## src/rtl/huffman_bit_packer_if.sv

```systemverilog
// huffman_bit_packer_if
//   Avalon-MM read-only slave bus between the host and the bit packer.
//   Signals:
//     chipselect  host -> packer  slave select
//     read        host -> packer  read strobe
//     address     host -> packer  register select (2 bits)
//     readdata    packer -> host  registered read data (32 bits)
//     word_ready  packer -> host  FIFO holds at least one word
//   Modports: master (host side), slave (packer side).
interface huffman_bit_packer_if;
  logic        chipselect;
  logic        read;
  logic [1:0]  address;
  logic [31:0] readdata;
  logic        word_ready;

  modport master (
    output chipselect, read, address,
    input  readdata, word_ready
  );

  modport slave (
    input  chipselect, read, address,
    output readdata, word_ready
  );
endinterface

```

## src/rtl/huffman_bit_packer.sv

```systemverilog
// huffman_bit_packer
//   Collects the serial Huffman bitstream MSB-first into 32-bit words and
//   queues them, with their valid-bit count, in a small FIFO that the host
//   drains over an Avalon-MM read port. A flush pulse closes a message by
//   pushing the partial word left-aligned and zero-padded.
//   Ports:
//     clock      sole clock, rising edge
//     reset      synchronous active-high reset
//     bit_in     coded bit
//     bit_valid  bit_in valid this cycle
//     flush      closes the current word
//     bus        huffman_bit_packer_if.slave (chipselect/read/address/
//                readdata/word_ready)
//   Register map: 0 DATA (pop), 1 STATUS, 2 BITCNT, 3 reads 0.
//   Optional feature macro: HUFFMAN_PACKER_BITCOUNT_EN enables the
//   saturating, clear-on-read 32-bit count of received bits at address 2.
module huffman_bit_packer #(
  parameter int FIFO_DEPTH = 16,
  parameter int LVL_W      = $clog2(FIFO_DEPTH) + 1
) (
  input  logic                  clock,
  input  logic                  reset,
  input  logic                  bit_in,
  input  logic                  bit_valid,
  input  logic                  flush,
  huffman_bit_packer_if.slave   bus
);

  localparam int PTR_W = LVL_W - 1;

  // Packer state: shreg holds bit_cnt bits right-aligned.
  logic [31:0] shreg;
  logic [5:0]  bit_cnt;

  // FIFO storage and bookkeeping.
  logic [31:0]      mem_word [FIFO_DEPTH];
  logic [5:0]       mem_cnt  [FIFO_DEPTH];
  logic [PTR_W-1:0] rd_ptr;
  logic [PTR_W-1:0] wr_ptr;
  logic [LVL_W-1:0] level;
  logic             ovf;

  logic [31:0] bits_now;
  logic [5:0]  pend_cnt;
  logic [5:0]  shamt;
  logic        word_full;
  logic        push_req;
  logic [31:0] push_word;
  logic        empty;
  logic        full;
  logic        rd_en;
  logic        pop;
  logic        push_ok;
  logic [31:0] status;
  logic [31:0] bitcnt_val;

  // Packer next-state view: the bits and count including this cycle's bit,
  // so a flush arriving together with a bit still includes that bit.
  always_comb begin
    bits_now  = bit_valid ? {shreg[30:0], bit_in} : shreg;
    pend_cnt  = bit_cnt + {5'd0, bit_valid};
    shamt     = 6'd32 - pend_cnt;
    word_full = bit_valid && (bit_cnt == 6'd31);
    push_req  = word_full || (flush && (pend_cnt != 6'd0));
    push_word = bits_now << shamt;
  end

  assign empty = (level == '0);
  assign full  = (level == LVL_W'(FIFO_DEPTH));
  assign rd_en = bus.chipselect && bus.read;
  assign pop   = rd_en && (bus.address == 2'd0) && !empty;
  // A pop frees a slot in the same cycle, so a push at full still lands.
  assign push_ok = push_req && (!full || pop);

  assign bus.word_ready = !empty;

  // Packer shift register and bit counter; any push empties the packer.
  always_ff @(posedge clock) begin
    if (reset) begin
      shreg   <= '0;
      bit_cnt <= '0;
    end else if (push_req) begin
      shreg   <= '0;
      bit_cnt <= '0;
    end else if (bit_valid) begin
      shreg   <= bits_now;
      bit_cnt <= pend_cnt;
    end
  end

  // FIFO storage is not reset; the level counter alone says what is valid.
  always_ff @(posedge clock) begin
    if (push_ok) begin
      mem_word[wr_ptr] <= push_word;
      mem_cnt[wr_ptr]  <= pend_cnt;
    end
  end

  // Pointers and fill level; a dropped push sets the sticky overflow flag,
  // which a STATUS read clears unless a new overflow happens that cycle.
  always_ff @(posedge clock) begin
    if (reset) begin
      rd_ptr <= '0;
      wr_ptr <= '0;
      level  <= '0;
      ovf    <= 1'b0;
    end else begin
      if (push_ok) wr_ptr <= wr_ptr + 1'b1;
      if (pop)     rd_ptr <= rd_ptr + 1'b1;
      if (push_ok && !pop)      level <= level + 1'b1;
      else if (pop && !push_ok) level <= level - 1'b1;
      if (push_req && !push_ok)                     ovf <= 1'b1;
      else if (rd_en && (bus.address == 2'd1))      ovf <= 1'b0;
    end
  end

`ifdef HUFFMAN_PACKER_BITCOUNT_EN
  logic [31:0] bitcnt_total;

  // Saturating received-bit counter; a read clears it but still counts a
  // bit arriving in the same cycle.
  always_ff @(posedge clock) begin
    if (reset) begin
      bitcnt_total <= '0;
    end else if (rd_en && (bus.address == 2'd2)) begin
      bitcnt_total <= {31'd0, bit_valid};
    end else if (bit_valid && (bitcnt_total != 32'hFFFF_FFFF)) begin
      bitcnt_total <= bitcnt_total + 32'd1;
    end
  end

  assign bitcnt_val = bitcnt_total;
`else
  assign bitcnt_val = 32'd0;
`endif

  // STATUS word assembled from live FIFO state.
  always_comb begin
    status              = '0;
    status[31]          = ovf;
    status[30]          = full;
    status[29]          = empty;
    status[21:16]       = empty ? 6'd0 : mem_cnt[rd_ptr];
    status[LVL_W-1:0]   = level;
  end

  // Registered read data, held between reads.
  always_ff @(posedge clock) begin
    if (reset) begin
      bus.readdata <= '0;
    end else if (rd_en) begin
      case (bus.address)
        2'd0:    bus.readdata <= empty ? 32'd0 : mem_word[rd_ptr];
        2'd1:    bus.readdata <= status;
        2'd2:    bus.readdata <= bitcnt_val;
        default: bus.readdata <= 32'd0;
      endcase
    end
  end

endmodule

```

## src/flat_wrapper.sv

```systemverilog
// flat-port wrapper written by rule: the top's interface ports become plain ports
module huffman_bit_packer_flat 
#(
  parameter int FIFO_DEPTH = 16,
  parameter int LVL_W      = $clog2(FIFO_DEPTH) + 1
)
  (clock, reset, bit_in, bit_valid, flush, bus_chipselect, bus_read, bus_address, bus_readdata, bus_word_ready);
  huffman_bit_packer_if bus_i ();
  input  logic clock;
  input  logic reset;
  input  logic bit_in;
  input  logic bit_valid;
  input  logic flush;
  input wire logic [$bits(bus_i.chipselect)-1:0] bus_chipselect;
  input wire logic [$bits(bus_i.read)-1:0] bus_read;
  input wire logic [$bits(bus_i.address)-1:0] bus_address;
  output wire logic [$bits(bus_i.readdata)-1:0] bus_readdata;
  output wire logic [$bits(bus_i.word_ready)-1:0] bus_word_ready;
  assign bus_i.chipselect = bus_chipselect;
  assign bus_i.read = bus_read;
  assign bus_i.address = bus_address;
  assign bus_readdata = bus_i.readdata;
  assign bus_word_ready = bus_i.word_ready;
  huffman_bit_packer #(.FIFO_DEPTH(FIFO_DEPTH), .LVL_W(LVL_W)) u_core (.clock(clock), .reset(reset), .bit_in(bit_in), .bit_valid(bit_valid), .flush(flush), .bus(bus_i));
endmodule
```

## config.mk

```make
export PLATFORM = ihp-sg13g2
export DESIGN_NAME = huffman_bit_packer_flat
export DESIGN_NICKNAME = d
export VERILOG_FILES = /design/src/rtl/huffman_bit_packer_if.sv /design/src/rtl/huffman_bit_packer.sv /design/src/flat_wrapper.sv
export SDC_FILE = /design/constraint.sdc
export NUM_CORES = 1
export LEC_CHECK = 0
export ABC_AREA = 0
export CAP_MARGIN = 20
export CORE_MARGIN = 20
export CORE_UTILIZATION = 38
export CTS_CLUSTER_DIAMETER = 60
export CTS_CLUSTER_SIZE = 5
export DETAILED_ROUTE_END_ITERATION = 7
export DONT_BUFFER_PORTS = 1
export GPL_ROUTABILITY_DRIVEN = 0
export PLACE_DENSITY = 0.56
export SETUP_SLACK_MARGIN = 0.4
export SYNTH_ARGS = -nofsm -noshare
export SYNTH_HDL_FRONTEND = slang
export SYNTH_SLANG_ARGS = --single-unit
```

## constraint.sdc

```tcl
create_clock -name clock -period 3.99 [get_ports clock]
set_input_delay 0.798 -clock clock [delete_from_list [all_inputs] [get_ports clock]]
set_output_delay 0.798 -clock clock [all_outputs]
set_load 0.01 [all_outputs]
```

# == Word-level counts from Yosys, hierarchy flattened ==
# Memories as Yosys holds them, arrays and structs flattened. A register that Yosys moved wholly into a read port is not among the register bits.
# Cells that the tools add are included.
# totals
mem_bits_rw,608
out_inout_bits,33
reg_bits,84
mem_count,2
in_bits,9
elab_cells,55
# classes
muxes,14
addsub,6
n_shift,1
n_eq_ne,3
n_reduce_logical,22
# mem_list
name,words,word_bits,rd,rd_ports_with_merged_regs,write_ports,line,source
u_core.mem_word,16,32,1,1,1,huffman_bit_packer.sv:36,logic [31:0] mem_word [FIFO_DEPTH];
u_core.mem_cnt,16,6,1,1,1,huffman_bit_packer.sv:37,logic [5:0] mem_cnt [FIFO_DEPTH];
# op_table
cell,count
two-way mux 32 bit,2
one-hot mux 32 bit (2 select lines),1
<< shifter 32 x 6 -> 32 bit,1
two-way mux 4 bit,4
logical AND 1 bit,10
two-way mux 5 bit,2
"adder 4 x 1 -> 4 bit, second input constant",2
adder 6 x 1 -> 6 bit,1
"equality test 6 x 5 -> 1 bit, second input constant",1
two-way mux 6 bit,1
nonzero test 6 bit,1
"subtractor 6 bit, first input constant",1
"adder 5 x 1 -> 5 bit, second input constant",1
"equality test 5 bit, second input constant",1
zero test 5 bit,1
"subtractor 5 x 1 -> 5 bit, second input constant",1
zero test 1 bit,4
two-way mux 1 bit,4
nonzero test 2 bit,2
"equality test 2 x 1 -> 1 bit, second input constant",1
zero test 2 bit,1
logical OR 1 bit,2
OR reduction 2 bit,1

# == Logic depth before layout (Yosys ltp) ==
# logic_depth
ltp_word,9
mapped_depth,14
mapped_depth_nobuf,7

# == Least setup slack after synthesis ==
# No wires, ideal clock.
# synth_timing
path_kind,in2reg
from,input bit_valid
to,memory u_core.mem_word[6][19]
t_arrival_ns,2.163
setup_ns,0.120
required_time_ns,3.870
path_buffers,6
slack_ns,1.707
path_stages,13
cell_sequence,buf_16 -> and4_1 -> buf_4 -> and3_2 -> mux2_1 -> buf_8 -> or2_1 -> buf_4 -> buf_8 -> nor4_2 -> buf_8 -> nor2_1 -> a21oi_2
# synth_via
elab_chain_cells,7
word_cells_on_any_way,11
cone_classes,2 x add/sub; 1 x shift; 3 x mux; 5 x reduce/logical
# synth_lines
element,line,source
start: declaration,flat_wrapper.sv:12,input logic bit_valid;
branches (longest 7 deep; another with adder 6 x 1 -> 6 bit),-,
end: declaration,huffman_bit_packer.sv:36,
# Several ways; the timed one is not identified.

# == Worst setup path after layout ==
# layout_timing
from,input bit_valid
to,memory u_core.mem_word[4][14]
# The elaborated chain is that of the path after synthesis.

==> impl_metrics.sql <==
INSERT INTO impl_metrics (metric_group, metric, value, unit) VALUES
('outcome', 'outcome', 'finished, violations left', ''),
('outcome', 'failed_checks', 'fanout limit', ''),
('setup_path', 'critical_path.top_delay_family', 'simple AND/OR/NAND/NOR gates', ''),
('synth', 'syn_inst', '3123', ''),
('floorplanning', 'die_y', '448.7', 'um'),
('floorplanning', 'initial_standard_cell_utilization_of_the_core', '38.43', '%'),
('cts', 'postCtsHoldBufs', '0', ''),
('layout', 'final_layout_size_suffix_gt1_share', '7.377', '%'),
('routing', 'drt_pass1_iterations', '5', ''),
('place', 'hpwl', '90.90', 'mm'),
('floorplanning', 'design.portCount', '42', ''),
('setup_path', 'crit_start', 'bit_valid', ''),
('setup_path', 'critPathCaptureType', 'register', ''),
('synth', 'synth_top_area_cell', 'dfrbpq_1', ''),
('routing', 'initialDrtViolationCount', '1073', ''),
('global_routing', 'largest_net_degree_at_the_start_of_global_routing', '79', ''),
('floorplanning', 'die_width', '448.7', 'um'),
('cts', 'clock_tree.buffer_depth', '4', ''),
('place', 'port_buffers', '0', ''),
('routing', 'num_vias', '24188', ''),
('setup_path', 'crit_path_end', 'u_core.mem_word[4][14]', ''),
('setup_path', 'reg2reg_setup_slack', '1.17', 'ns'),
('power', 'power.ir.vdd_worst', '5573', 'uV'),
('synth', 'synth_area', '63490', 'um2'),
('sta', 'finalSetupTns', '0', 'ns'),
('global_routing', 'via_count_of_the_first_global_routing_pass', '24971', ''),
('cts', 'clock_tree_from_tritoncts', 'done', ''),
('sta', 'setup_viol_count_final', '0', ''),
('floorplanning', 'rows', '107', ''),
('setup_path', 'crit_slowest_cell', 'nand3_1', ''),
('cts', 'post_cts_resized', '0', ''),
('layout', 'insertedDiodeCount', '0', ''),
('place', 'post-place-cells', '3829', ''),
('layout', 'final-instance-count-excl-fill', '4053', ''),
('synth', 'yosysMostFrequentCell', 'dfrbpq_1', ''),
('routing', 'metal4_wirelength', '1.747', 'mm'),
('layout', 'area_growth', '19.54', '%'),
('power', 'power_leakage', '6098', 'nW'),
('sta', 'final.setup.worst_slack', '1.144', 'ns'),
('sta', 'hold_viol_final', '0', ''),
('place', 'dpl_worst_slack', '0.6240', 'ns'),
('routing', 'routedLengthmetal2', '63.93', 'mm'),
('cts', 'cts_root_buffer', 'buf_16', ''),
('sta', 'drv_fanout', '1', ''),
('power', 'powerDensity', '276.8', 'nW/um2'),
('synth', 'post_synth_num_cell_types', '42', ''),
('synth', 'yosys_reg_bits', '696', ''),
('cts', 'cts_buffers', '194', ''),
('setup_path', 'worst_ep_arrival_time', '3.13', 'ns'),
('synth', 'syn_avg_cell_area', '20.33', 'um2'),
('routing', 'drt-total-wl', '121.3', 'mm'),
('cts', 'cts.sinks', '696', ''),
('sta', 'maxClockFrequency', '0.3514', 'GHz'),
('routing', 'detail_route.wl_per_cell', '29.94', 'um'),
('sta', 'slew_headroom', '68.86', '%'),
('global_routing', 'globalRoute.totalOverflow', '0', ''),
('floorplanning', 'core_area', '165200', 'um2'),
('cts', 'buffer_count_from_post_cts_setup_fixing', '0', ''),
('setup_path', 'path_class', 'in2reg', ''),
('floorplanning', 'die-area', '201400', 'um2'),
('cts', 'clock_slew_at_the_register_clock_pins_of_the_worst_setup_and_hold_paths', '0.02', 'ns'),
('sta', 'fin_crit_sh', '71.32', '%'),
('sta', 'grt_setup_unrepaired', 'false', ''),
('floorplanning', 'well_tap_count', '0', ''),
('power', 'finalPower', '21.01', 'mW'),
('routing', 'vias_per_cell', '5.968', ''),
('cts', 'h-tree-depth', '5', ''),
('synth', 'postSynth.topFlopCell', 'dfrbpq_1', ''),
('routing', 'drt.antenna.violating_nets', '0', ''),
('setup_path', 'critical_path_depth', '11', ''),
('setup_path', 'critical_path.max_fanout', '78', '');
power breakdown:
| part | internal, mW | total (mW) | switching, mW |
|---|---|---|---|
| Clock | 7.69 | 10.5 | 2.85 |
| Sequential | 9.70 | 9.77 | 0.0668 |
| Combinational | 0.275 | 0.686 | 0.410 |
worst register-to-register path, stage delays in order (launching register included):
cell and delay (ns):
dfrbpq_1 0.22, buf_1 0.17, buf_1 0.19, xor2_1 0.31, buf_1 0.26, buf_1 0.26
mux2_2 0.20, a221oi_1 0.09, a22oi_1 0.46, buf_2 0.22, buf_1 0.20, o21ai_1 0.11
sequential cells by signal (all words and copies together) (netlist names), named ones only:
name                 count
u_core.mem_word        512
u_core.mem_cnt          96
u_core.bus.readdata     32
u_core.ovf               1
u_core.rd_ptr            4
u_core.bit_cnt           6
u_core.level             5
u_core.shreg            32
u_core.wr_ptr            4
stage by stage:
| stage | hold WS (ns) | utilization [%] | cell area [um2] |
|---|---|---|---|
| 4_1_cts | 0.2818 | 45.94 | 75890 |
| 6_report | 0.2783 | 45.94 | 75890 |
| 3_5_place_dp | 0.2753 | 40.09 | 66230 |
| 5_1_grt | 0.2906 | 45.94 | 75890 |
| 2_1_floorplan | 0.2618 | - | 68530 |
| 3_3_place_gp | 0.2705 | 40.09 | 66230 |
how the worst min path moves through the flow:
stage | start | end | slack, ns | cells after the start
after floorplan | u_core.mem_word[12][24] | u_core.mem_word[12][24] | 0.26 | 2
after global routing | u_core.mem_cnt[6][5] | u_core.mem_cnt[6][5] | 0.29 | 2
after detailed placement | u_core.mem_word[0][1] | u_core.mem_word[0][1] | 0.28 | 2
final | u_core.mem_word[11][6] | u_core.mem_word[11][6] | 0.28 | 2
after CTS | u_core.mem_word[0][1] | u_core.mem_word[0][1] | 0.28 | 2
after global placement | u_core.mem_cnt[6][2] | u_core.mem_cnt[6][2] | 0.27 | 2
logic make-up (layout without fill, tap and decap cells):
logic type	Yosys count	count (layout)	synth area share (%)
simple gates	964	964	12.02
flops	696	696	53.71
compound gates	780	780	11.58
buf+inv	389	624	8.394
other cells	1	696	0.01143
xor+xnor	23	23	0.5259
mux	270	270	13.76
placed cells by master (no fill, tap or decap), types with 20 or more instances in the layout:
cell | synthesis | routed
buf_16 | 8 | 210
a21oi_1 | 143 | 143
o21ai_1 | 548 | 548
and2_1 | 20 | 20
nand2_1 | 615 | 615
nand3_1 | 21 | 21
nor2_1 | 168 | 168
mux4_1 | 192 | 192
a22oi_1 | 55 | 55
nand2b_1 | 37 | 37
mux2_1 | 75 | 75
tiehi | 1 | 696
buf_1 | 108 | 361
buf_2 | 80 | 26
dfrbpq_1 | 696 | 696
per-layer routing:
| layer | GRT usage [%] | part of all wire, % | vias up |
|---|---|---|---|
| Metal2 | 18.22 | 53 | 11132 |
| Metal1 | - | - | 12784 |
| Metal5 | 0 | 0.041 | - |
| Metal4 | 0.08445 | 1.4 | 2 |
| Metal3 | 13.04 | 46 | 270 |
cell type report:
type | count | area, um2
inverter | 7 | 39.92
tie | 696 | 5051
timing repair buffer | 393 | 2992
fill | 9319 | 89320
multi-input combinational | 2037 | 24060
clock buffer | 214 | 9598
clock inverter | 10 | 61.69
sequential | 696 | 34100
No activity file was read; power rests on OpenSTA's default activity.
